--- src/rtl/mathbox_pkg.sv ---
// mathbox_pkg
//   Shared definitions for the mathbox sequencer: the controller state
//   encoding, the default run-length limit and the PC / EDB bus widths.
package mathbox_pkg;

  localparam int PC_W            = 8;
  localparam int EDB_W           = 8;
  localparam int MAX_RUN_DEFAULT = 255;

  typedef enum logic {
    ST_IDLE = 1'b0,
    ST_RUN  = 1'b1
  } state_t;

endpackage

--- src/rtl/mathbox_rd_port.sv ---
// mathbox_rd_port
//   CPU read port of the mathbox. A read strobe opens a one-cycle output
//   enable window on the ALU result nibbles (active low). At the close of
//   that window the ALU result byte is captured and a valid pulse issued.
// Ports:
//   clk        system clock
//   srst       synchronous active-high reset
//   rd_lo      accepted low-nibble read strobe (one cycle)
//   rd_hi      accepted high-nibble read strobe (one cycle)
//   alu_edb    result byte returned by the ALU datapath
//   ylo, yhi   active-low nibble output enables (registered)
//   cpu_dout   captured result byte
//   dout_valid one-cycle pulse marking a new cpu_dout
module mathbox_rd_port
  import mathbox_pkg::*;
(
  input  logic             clk,
  input  logic             srst,
  input  logic             rd_lo,
  input  logic             rd_hi,
  input  logic [EDB_W-1:0] alu_edb,
  output logic             ylo,
  output logic             yhi,
  output logic [EDB_W-1:0] cpu_dout,
  output logic             dout_valid
);

  logic             ylo_reg;
  logic             yhi_reg;
  logic [EDB_W-1:0] cpu_dout_reg;
  logic             dout_valid_reg;
  logic             capture;

  // An enable window is open this cycle; the ALU drives its result now,
  // so the byte is taken on the edge that closes the window.
  assign capture = ~ylo_reg | ~yhi_reg;

  always_ff @(posedge clk) begin
    if (srst) begin
      ylo_reg        <= 1'b1;
      yhi_reg        <= 1'b1;
      cpu_dout_reg   <= '0;
      dout_valid_reg <= 1'b0;
    end else begin
      ylo_reg        <= ~rd_lo;
      yhi_reg        <= ~rd_hi;
      dout_valid_reg <= capture;
      if (capture) begin
        cpu_dout_reg <= alu_edb;
      end
    end
  end

  assign ylo        = ylo_reg;
  assign yhi        = yhi_reg;
  assign cpu_dout   = cpu_dout_reg;
  assign dout_valid = dout_valid_reg;

endmodule

--- src/rtl/mathbox_ctrl.sv ---
// mathbox_ctrl
//   Microprogram sequencer for the mathbox. A CPU write loads the operand
//   byte, fetches a start address and runs microcode until the ROM stop
//   flag is seen or the run-length limit expires. Reads are served by
//   mathbox_rd_port independently of the sequencer.
// Ports:
//   CLK, RST      clock, synchronous active-high reset
//   CPU_A         write-register select (indexes the start-address ROM)
//   CPU_DIN       CPU write data (operand byte)
//   MB_WR         write strobe, starts or restarts a run
//   MB_RD_LO/HI   read strobes for the result nibbles
//   START_PC      microcode start address from the start-address ROM
//   STOP_BIT      microcode stop flag at the current PC
//   ALU_EDB       result byte from the ALU datapath
//   EDB           operand byte to the ALU
//   PC            microcode ROM address
//   ALU_EN        ALU / register-file clock enable
//   YLO, YHI      active-low nibble output enables
//   CPU_DOUT      captured result byte, DOUT_VALID pulses on update
//   BUSY          a microprogram is running
//   TIMEOUT       sticky: last run hit the run-length limit
module mathbox_ctrl
  import mathbox_pkg::*;
#(
  parameter int MAX_RUN = MAX_RUN_DEFAULT
) (
  input  logic             CLK,
  input  logic             RST,
  input  logic [4:0]       CPU_A,
  input  logic [7:0]       CPU_DIN,
  input  logic             MB_WR,
  input  logic             MB_RD_LO,
  input  logic             MB_RD_HI,
  input  logic [PC_W-1:0]  START_PC,
  input  logic             STOP_BIT,
  input  logic [EDB_W-1:0] ALU_EDB,
  output logic [EDB_W-1:0] EDB,
  output logic [PC_W-1:0]  PC,
  output logic             ALU_EN,
  output logic             YLO,
  output logic             YHI,
  output logic [EDB_W-1:0] CPU_DOUT,
  output logic             DOUT_VALID,
  output logic             BUSY,
  output logic             TIMEOUT
);

  localparam int CNT_W = $clog2(MAX_RUN + 1);

  state_t           state_reg, state_next;
  logic [PC_W-1:0]  pc_reg, pc_next;
  logic [EDB_W-1:0] edb_reg, edb_next;
  logic [CNT_W-1:0] run_cnt_reg, run_cnt_next;
  logic [CNT_W-1:0] run_cnt_inc;
  logic             timeout_reg, timeout_next;

  // CPU_A only selects the start-address ROM entry outside this block.
  logic             unused_cpu_a;
  assign unused_cpu_a = ^CPU_A;

  assign run_cnt_inc = run_cnt_reg + 1'b1;

  always_ff @(posedge CLK) begin
    if (RST) begin
      state_reg   <= ST_IDLE;
      pc_reg      <= '0;
      edb_reg     <= '0;
      run_cnt_reg <= '0;
      timeout_reg <= 1'b0;
    end else begin
      state_reg   <= state_next;
      pc_reg      <= pc_next;
      edb_reg     <= edb_next;
      run_cnt_reg <= run_cnt_next;
      timeout_reg <= timeout_next;
    end
  end

  always_comb begin
    state_next   = state_reg;
    pc_next      = pc_reg;
    edb_next     = edb_reg;
    run_cnt_next = run_cnt_reg;
    timeout_next = timeout_reg;

    if (MB_WR) begin
      // A write always (re)starts a run; any stop flag this cycle belongs
      // to the abandoned program and is ignored.
      edb_next     = CPU_DIN;
      pc_next      = START_PC;
      run_cnt_next = '0;
      timeout_next = 1'b0;
      state_next   = ST_RUN;
    end else if (state_reg == ST_RUN) begin
      run_cnt_next = run_cnt_inc;
      if (STOP_BIT) begin
        // Stop instruction executes this cycle; PC stays on it.
        state_next = ST_IDLE;
      end else begin
        // Natural 8-bit wrap from FF to 00.
        pc_next = pc_reg + 1'b1;
        if (run_cnt_inc == CNT_W'(MAX_RUN)) begin
          state_next   = ST_IDLE;
          timeout_next = 1'b1;
        end
      end
    end
  end

  assign EDB     = edb_reg;
  assign PC      = pc_reg;
  assign BUSY    = (state_reg == ST_RUN);
  assign ALU_EN  = (state_reg == ST_RUN);
  assign TIMEOUT = timeout_reg;

  // A coincident write wins: the read strobe is discarded.
  logic rd_lo_acc;
  logic rd_hi_acc;
  assign rd_lo_acc = MB_RD_LO & ~MB_WR;
  assign rd_hi_acc = MB_RD_HI & ~MB_WR;

  mathbox_rd_port u_rd_port (
    .clk        (CLK),
    .srst       (RST),
    .rd_lo      (rd_lo_acc),
    .rd_hi      (rd_hi_acc),
    .alu_edb    (ALU_EDB),
    .ylo        (YLO),
    .yhi        (YHI),
    .cpu_dout   (CPU_DOUT),
    .dout_valid (DOUT_VALID)
  );

endmodule

--- config.mk ---
export PLATFORM = ihp-sg13g2
export DESIGN_NAME = mathbox_ctrl
export DESIGN_NICKNAME = d
export VERILOG_FILES = /design/src/rtl/mathbox_pkg.sv /design/src/rtl/mathbox_rd_port.sv /design/src/rtl/mathbox_ctrl.sv
export SDC_FILE = /design/constraint.sdc
export NUM_CORES = 1
export LEC_CHECK = 0
export ABC_AREA = 1
export BUFFER_PORTS_ARGS = -buffer_cell sg13g2_buf_2
export CORE_ASPECT_RATIO = 1.1
export CORE_MARGIN = 18
export CORE_UTILIZATION = 45
export DETAILED_ROUTE_END_ITERATION = 8
export PLACE_DENSITY_LB_ADDON = 0.25
export SLEW_MARGIN = 0
export SYNTH_ARGS = -nofsm -noshare
export SYNTH_HDL_FRONTEND = slang
export SYNTH_SLANG_ARGS = --single-unit
--- constraint.sdc ---
create_clock -name CLK -period 1.13 [get_ports CLK]
set_input_delay 0.226 -clock CLK [delete_from_list [all_inputs] [get_ports CLK]]
set_output_delay 0.226 -clock CLK [all_outputs]
set_load 0.03 [all_outputs]
==> results of run 1 <==
## through the flow
stage                     hold WS [ns]   util
after floorplan                  0.276      -
after global placement           0.279  0.599
after detailed placement         0.283  0.599
after CTS                        0.116  0.621
after global routing             0.115  0.621
final                            0.125  0.621
## worst paths after layout
check                                     end  startpoint  slack (ns)
worst min register to register         EDB[6]      EDB[6]        0.29
worst max-delay path                    PC[7]      ALU_EN        0.15
worst min-delay path            u_rd_port.ylo    MB_RD_LO        0.13
worst max register to register          PC[7]      ALU_EN        0.15
## per-layer routing
metal / GRT usage / vias up
Metal4: 0 / 0
Metal5: 0 / -
Metal3: 0.0860 / 10
Metal1: - / 820
Metal2: 0.152 / 576
## power breakdown
group          switching (mW)  internal, mW
registers              0.0275          1.84
clock network           0.286         0.299
logic                   0.168        0.0948
## layout by cell type, fill, tap and decap left out, types with 3 or more instances in the layout
cell / instances
inv_1: 34
buf_2: 61
dfrbpq_1: 37
o21ai_1: 22
nor3_1: 8
nand2_1: 16
inv_2: 3
buf_1: 8
tiehi: 37
nor2b_1: 3
nor2_2: 4
nor2_1: 12
buf_4: 9
a21oi_1: 26
## critical path, delay by kind of cell, from the launching register on
kind,cells,cell delay (ns)
and+or+nand+nor,4,0.33
DFF,1,0.25
buffers and inverters,3,0.16
AOI/OAI and AO/OA,2,0.11
## cell type report
| cell class | instances | area [sq um] |
|---|---|---|
| fillers | 367 | 2480 |
| flip-flops and latches | 37 | 1810 |
| multi-input cells | 110 | 1030 |
| repair buffers | 69 | 611 |
| tie cells | 37 | 269 |
| inverters | 35 | 201 |
| clock buffers | 9 | 131 |
| clock inverters | 3 | 16.3 |
## kinds of logic (layout without fill, tap and decap cells)
kind of cell           after synthesis  after routing
buffers and inverters               42            116
AND/OR/NAND/NOR                     55             55
other                                1             37
XOR/XNOR                             3              3
AO/OA/AOI/OAI                       52             52
flip-flops                          37             37
==> impl_metrics.json, run 1 <==
{
  "yosys-top-cells-area": "dfrbpq_1 (58%), a21oi_1 (7.6%), o21ai_1 (6.4%), inv_1 (5.4%), nand2_1 (3.7%)",
  "dp_hpwl_mm": 4.69,
  "dp_slack_ns": 0.143,
  "final_antenna_net_count": 0,
  "cts_resized": 0,
  "grt_max_degree": 9,
  "ir_worst_vdd_uv": 5280,
  "cts_root_buf": "buf_4",
  "grt-ovfl-total": 0,
  "routedWlPerCell_microns": 19.1,
  "final.setup.tns_ns": 0,
  "drive_gt1_frac": 0.287,
  "netlist_area_sq_um": 3120,
  "power_mw": 2.71,
  "rsz0062_at_grt": "no",
  "p_per_area_nw_per_um2": 667,
  "dp_cells": 288,
  "pin_count": 65,
  "cp_slowest_cell": "dfrbpq_1",
  "cp-end-kind": "flip-flop",
  "drc": 0,
  "wl_metal3_mm": 2.48,
  "synth_compound_area_frac": 0.158,
  "first_pass_iters": 4,
  "drv_fanout": 0,
  "crit_top_cell": "nor2_2",
  "metal2Wirelength_mm": 3.22,
  "synthCells": 190,
  "synthSimpleGateAreaFrac": 0.157,
  "num_rows": 22,
  "portBuffers": 59,
  "synth_most_common_cell": "dfrbpq_1",
  "htreeDepth": 3,
  "totalWireLength_mm": 5.72,
  "dieHeight_microns": 123,
  "wl_metal4_microns": 18,
  "layout.nets": 334,
  "synth_cell_type_count": 27,
  "crit_arrival_ns": 1.08,
  "drv_slew": 0,
  "cts_buffer_depth": 2,
  "post_dp_cell_area_sq_um": 3920,
  "max_slew_margin": 0.932,
  "setup_viol": 0,
  "holdCritPathClass": "input pin to flip-flop",
  "avgSynthCellArea_sq_um": 16.4,
  "crit_type": "flip-flop to flip-flop",
  "antenna_found_initial": 0,
  "start_util": 0.477,
  "synthXorXnorAreaFrac": 0.0139,
  "place_congestion": 0.504,
  "n_antenna_cell": 0,
  "fin_skew_ns": 0.00419,
  "yosys_warnings": 1,
  "fin_crit_sh": 0.865,
  "r2r.worst_path.cells": 9,
  "crit_path_cell_trace": "inv_4 > nor2_2 > inv_2 > nor2_2 > inv_2 > nor2_2 > nor2b_2 > a21oi_2 > a21oi_2",
  "drtIter0Drc": 42,
  "synth_top_area_cell": "dfrbpq_1",
  "holdPathStages": 2,
  "ys_seq_area_frac": 0.580,
  "clock_latency_ns": 0.22,
  "cts_sinks": 37,
  "path_max_fanout": 5,
  "start_kind": "flip-flop",
  "die_x_microns": 115,
  "synth_comb_area_leader": "compound AO/OA/AOI/OAI gates",
  "tap-cell-count": 0,
  "cts_tree": "done",
  "core-area_sq_um": 6550,
  "maxCapViolCount": 0,
  "top_layer": "Metal4",
  "clkTransAtPathRegs_ns": 0.04,
  "final_area_sq_um": 4070,
  "yosysTopAreaCellShare": 0.580,
  "p_leak_nw": 171,
  "fin_ws_ns": 0.152,
  "min_period_ns": 0.978,
  "final_cells": 300,
  "grt_pass1_wl_mm": 8.86,
  "postCtsSetupBuffers": 0,
  "postCtsHoldBufs": 0,
  "grt_use_total": 0.0572,
  "ys_seq_elements": 37,
  "outcome": "completed",
  "syn_to_final_growth_pct": 30.3,
  "grt_pass1_vias": 1452,
  "crit_required_ns": 1.23,
  "fmax_ghz": 1.02,
  "final_hold_viol_count": 0,
  "worst_pin_slew_ns": 0.171,
  "vias": 1406,
  "synth-main-ff-cell": "dfrbpq_1",
  "cts_buffers": 9,
  "die_area_sq_um": 14200,
  "cpPeakStageDelay_ns": 0.25,
  "synth.area.mux_share": 0,
  "drt-vias-per-instance": 4.69,
  "synthTopCellsByCount": "dfrbpq_1 (37), inv_1 (31), a21oi_1 (26), o21ai_1 (22), nand2_1 (16)"
}
Note: power is estimated with default switching activity, not from simulation.
==> inputs of run 2 (changes only) <==
- ABC_AREA: 1 -> default
- CTS_BUF_LIST: default -> sg13g2_buf_16
==> run 2 against run 1 <==
Effect of this change:
- maximum frequency increased by 6.0%
- flip-flop and latch count did not move
- non-clock buffer count is the same
- clock power grew to 2.7 times the previous value
- critical path type unchanged
- largest cell class unchanged
==> impl_metrics.json, run 2 <==
{
  "drv_fanout": 0,
  "netlist_area_sq_um": 3070,
  "cp_num_buf_inv": 1,
  "maxCapViolCount": 0,
  "num_rows": 22,
  "n_antenna_cell": 0,
  "crit_path_cell_trace": "nand3b_1 > buf_1 > nor4_2 > xnor2_1 > a21oi_1",
  "synth_most_common_cell": "nand2_1",
  "most-common-layout-cells": "buf_2 (59), nand2_1 (45), dfrbpq_1 (37), tiehi (37), a21oi_1 (23)",
  "syn_to_final_growth_pct": 40.0,
  "use_metal2": 0.140,
  "cpPeakStageDelay_ns": 0.21,
  "cts_resized": 0,
  "drt-vias-per-instance": 4.84,
  "die_area_sq_um": 14100,
  "p_per_area_nw_per_um2": 855,
  "portBuffers": 59,
  "grt-busiest-layer": "Metal2",
  "final_hold_viol_count": 0,
  "outcome": "completed",
  "antenna_found_initial": 0,
  "setup_viol": 0,
  "synth_top_area_cell": "dfrbpq_1",
  "synth-main-ff-cell": "dfrbpq_1",
  "drv_slew": 0,
  "drc": 0,
  "min_period_ns": 0.923,
  "synth_cell_type_count": 21,
  "start_util": 0.472,
  "holdPathStages": 2,
  "avgSynthCellArea_sq_um": 17.4,
  "crit_required_ns": 1.16,
  "vias": 1380,
  "grt-ovfl-total": 0,
  "cts_tree": "done",
  "tap-cell-count": 0,
  "drive_gt1_frac": 0.253,
  "core-area_sq_um": 6510,
  "final_antenna_net_count": 0,
  "p_leak_nw": 161,
  "cts_root_buf": "buf_16",
  "grt_pass1_vias": 1368,
  "yosys_warnings": 1,
  "postCtsHoldBufs": 0,
  "rsz0062_at_grt": "no",
  "fin_skew_ns": 0.00228,
  "fmax_ghz": 1.08,
  "grt_max_degree": 9,
  "synthCells": 176,
  "crit_cells": 5,
  "cts_buffer_depth": 2,
  "cts_buffers": 9,
  "path_max_fanout": 6,
  "clock_latency_ns": 0.16,
  "clkTransAtPathRegs_ns": 0.02,
  "ys_seq_area_frac": 0.590,
  "max_slew_margin": 0.916,
  "crit_family": "simple AND/OR/NAND/NOR gates",
  "power_mw": 3.67,
  "yosys-top-cells-area": "dfrbpq_1 (59%), nand2_1 (11%), a21oi_1 (6.8%), xnor2_1 (5.7%), nor2_1 (3.3%)",
  "dieHeight_microns": 123,
  "multi_input_area_sq_um": 1150,
  "crit_type": "flip-flop to flip-flop",
  "cp-end-kind": "flip-flop",
  "first_pass_iters": 4,
  "postCtsSetupBuffers": 0,
  "cp_slowest_cell": "dfrbpq_1",
  "hold_ws_ns": 0.194,
  "routedWlPerCell_microns": 19.7,
  "global_route.usage.metal3": 0.0847,
  "grt_pass1_wl_mm": 8.44,
  "synthTopCellsByCount": "nand2_1 (45), dfrbpq_1 (37), a21oi_1 (23), nor2_1 (14), xnor2_1 (12)",
  "start_kind": "flip-flop",
  "fin_crit_sh": 0.816,
  "ys_seq_elements": 37,
  "cts_sinks": 37,
  "layout.nets": 319,
  "dp_hpwl_mm": 4.45,
  "grt_use_total": 0.0550,
  "mostFrequentLayoutCell": "buf_2",
  "crit_arrival_ns": 0.95,
  "holdCritPathClass": "input pin to flip-flop",
  "place_congestion": 0.507,
  "worst_pin_slew_ns": 0.210,
  "ir_worst_vdd_uv": 5340,
  "totalWireLength_mm": 5.62,
  "r2r.worst_path.cells": 5,
  "die_x_microns": 115,
  "drtIter0Drc": 67,
  "pin_count": 65,
  "fill_cells": 341,
  "final.setup.tns_ns": 0,
  "seqCellArea_sq_um": 1810,
  "use_metal4": 0,
  "yosysTopAreaCellShare": 0.590,
  "htreeDepth": 3
}
[run 2: changes by cell type after synthesis, sizes merged, moves of 4 or more]
cell and change:
a21oi -5, inv -29, nand2 +28, nor2b -4, nor3 -5, o21ai -14, xnor2 +10
[run 2: area by class of cell]
type	instances	area share
Multi-Input combinational cell	124	0.268
Tie cell	37	0.0625
Clock buffer	9	0.0950
Inverter	6	0.00760
Clock inverter	3	0.00380
Sequential cell	37	0.422
Timing Repair Buffer	69	0.141
[run 2: cell families after synthesis]
kind of cell	share of synthesized area
AO/OA/AOI/OAI	0.0916
XOR/XNOR	0.0757
buffers and inverters	0.0325
flip-flops	0.590
other	0.00236
AND/OR/NAND/NOR	0.207
[run 2: layer usage]
metal	vias to the layer above	wire length, microns
Metal4	0	69
Metal2	584	3060
Metal5	-	0
Metal3	9	2480
Metal1	787	-
[run 2: power by group]
part           switching, mW  internal (mW)
Clock                  0.420           1.16
Sequential            0.0235           1.83
Combinational          0.146         0.0876
[run 2: worst paths after layout]
path,startpoint,end,slack [ns]
max,PC[0],PC[5],0.21
min,MB_RD_LO,u_rd_port.ylo,0.19
max reg2reg,PC[0],PC[5],0.21
min reg2reg,u_rd_port.cpu_dout[0],u_rd_port.cpu_dout[0],0.29
[run 2: stage by stage]
| step | worst slack, ns | area (sq um) | util | instances |
|---|---|---|---|---|
| after global placement | 0.142 | 3870 | 0.595 | 273 |
| after CTS | 0.198 | 4300 | 0.660 | 285 |
| after global routing | 0.125 | 4300 | 0.660 | 285 |
| after detailed placement | 0.114 | 3870 | 0.595 | 273 |
| final | 0.207 | 4300 | 0.660 | 285 |
| after floorplan | 0.178 | 3330 | - | 212 |
==> inputs of run 3 (changes only) <==
- clock period: 1.13 -> 0.9 ns (I/O delays scaled with it)
==> run 3 against run 2 <==
Effect of this change:
- clock skew grew 0.0012 ns
- first-iteration DRC count is the same
- sequential share of layout area fell by 1.3 points
- highest routed layer unchanged
- final cell count up 6.3%
==> impl_metrics.json, run 3 (synthesized netlist as in run 2, its figures left out) <==
{
  "outcome": "completed",
  "final_util": 0.682,
  "die_area_sq_um": 14100,
  "clkTransAtPathRegs_ns": 0.02,
  "drv_fanout": 0,
  "grt_use_total": 0.0621,
  "die_x_microns": 115,
  "drive_gt1_frac": 0.257,
  "ir_worst_vdd_uv": 13900,
  "dieHeight_microns": 123,
  "grt_max_degree": 9,
  "place_congestion": 0.499,
  "metal2Wirelength_mm": 3.71,
  "start_util": 0.472,
  "holdCritPathClass": "input pin to flip-flop",
  "p_per_area_nw_per_um2": 1050,
  "fmax_ghz": 1.17,
  "fin_skew_ns": 0.00345,
  "crit_path_cell_trace": "buf_1 > nand2_1 > or4_1 > a21oi_1 > nor2_1",
  "final_area_sq_um": 4440,
  "fill_cells": 327,
  "cts_tree": "done",
  "htreeDepth": 3,
  "final_antenna_net_count": 0,
  "cts_buffers": 9,
  "mostFrequentLayoutCell": "buf_2",
  "wl_metal4_microns": 34,
  "hold_ws_ns": 0.145,
  "rsz0062_at_grt": "yes",
  "postCtsHoldBufs": 0,
  "drt-vias-per-instance": 4.75,
  "pin_count": 65,
  "crit_required_ns": 0.94,
  "worst_pin_slew_ns": 0.215,
  "syn_to_final_growth_pct": 44.6,
  "cp-end-kind": "flip-flop",
  "crit_type": "flip-flop to flip-flop",
  "first_pass_iters": 6,
  "post_dp_cell_area_sq_um": 3970,
  "wl_metal3_mm": 2.51,
  "min_period_ns": 0.854,
  "drtIter0Drc": 67,
  "cts_root_buf": "buf_16",
  "start_kind": "flip-flop",
  "p_leak_nw": 157,
  "path_max_fanout": 3,
  "cts_buffer_depth": 2,
  "totalWireLength_mm": 6.25,
  "grt-ovfl-total": 0,
  "tap-cell-count": 0,
  "core-area_sq_um": 6510,
  "dp_cells": 285,
  "cp_slowest_cell": "or4_1",
  "final.setup.tns_ns": 0,
  "crit_arrival_ns": 0.89,
  "cts_sinks": 37,
  "antenna_found_initial": 0,
  "num_rows": 22,
  "grt_pass1_vias": 1482,
  "clock_latency_ns": 0.16,
  "layout.nets": 334,
  "n_antenna_cell": 0,
  "portBuffers": 59,
  "drv_slew": 0,
  "dp_hpwl_mm": 4.63,
  "cpPeakStageDelay_ns": 0.23,
  "vias": 1438,
  "max_slew_margin": 0.914,
  "setup_viol": 0,
  "final_hold_viol_count": 0,
  "drc": 0,
  "most-common-layout-cells": "buf_2 (62), nand2_1 (45), tiehi (37), dfrbpq_1 (35), a21oi_1 (23)",
  "fin_crit_sh": 0.949,
  "final_cells": 303,
  "grt_pass1_wl_mm": 9.48,
  "maxCapViolCount": 0,
  "routedWlPerCell_microns": 20.6
}
-- run 3: cell types whose count changed in the layout (fill, tap and decap cells not counted), sizes merged --
cell,delta
buf,+15
inv,+3
-- run 3: metal layers --
layer | global-route usage | share of wire | vias up
Metal1 | - | - | 822
Metal2 | 0.163 | 0.59 | 608
Metal3 | 0.0916 | 0.40 | 8
Metal4 | 0 | 0.0054 | 0
Metal5 | 0 | 0 | -
-- run 3: worst paths after layout --
check | start | endpoint | slack (ns) | cells after the start
min | MB_RD_LO | u_rd_port.ylo | 0.14 | 2
min reg2reg | u_rd_port.cpu_dout[2] | u_rd_port.cpu_dout[2] | 0.29 | 2
max | run_cnt_reg[1] | ALU_EN | 0.05 | 5
max reg2reg | run_cnt_reg[1] | ALU_EN | 0.05 | 5
-- run 3: final cells by class --
cell class                 count  area (sq um)  area share
multi-input combinational    124          1150       0.259
tie                           37           269      0.0605
timing repair buffer          84           729       0.164
sequential                    37          1820       0.409
clock inverter                 6          32.7     0.00736
inverter                       6          32.7     0.00736
clock buffer                   9           408      0.0920
-- run 3: per-stage QoR --
step	power, mW	setup WS (ns)
floorplan	2.51	0.00980
global placement	2.65	0.0117
detailed placement	2.65	-0.00416
CTS	4.70	0.0261
global route	4.80	-0.0297
finish	4.67	0.0457
-- run 3: timing repair --
action | in CTS | in global routing
setup endpoints to repair | 0 | 4
setup buffers | 0 | 3
gates resized for setup | 0 | 0
-- run 3: power breakdown --
group / internal, mW / switching [mW]
clock: 1.47 / 0.561
sequential: 2.30 / 0.0240
combinational: 0.118 / 0.198
-- run 3: critical path, delay by kind of cell, from the launching register on --
kind,cells,cell delay [ns]
flops,1,0.18
simple gates,3,0.34
compound gates,1,0.11
buf+inv,1,0.11
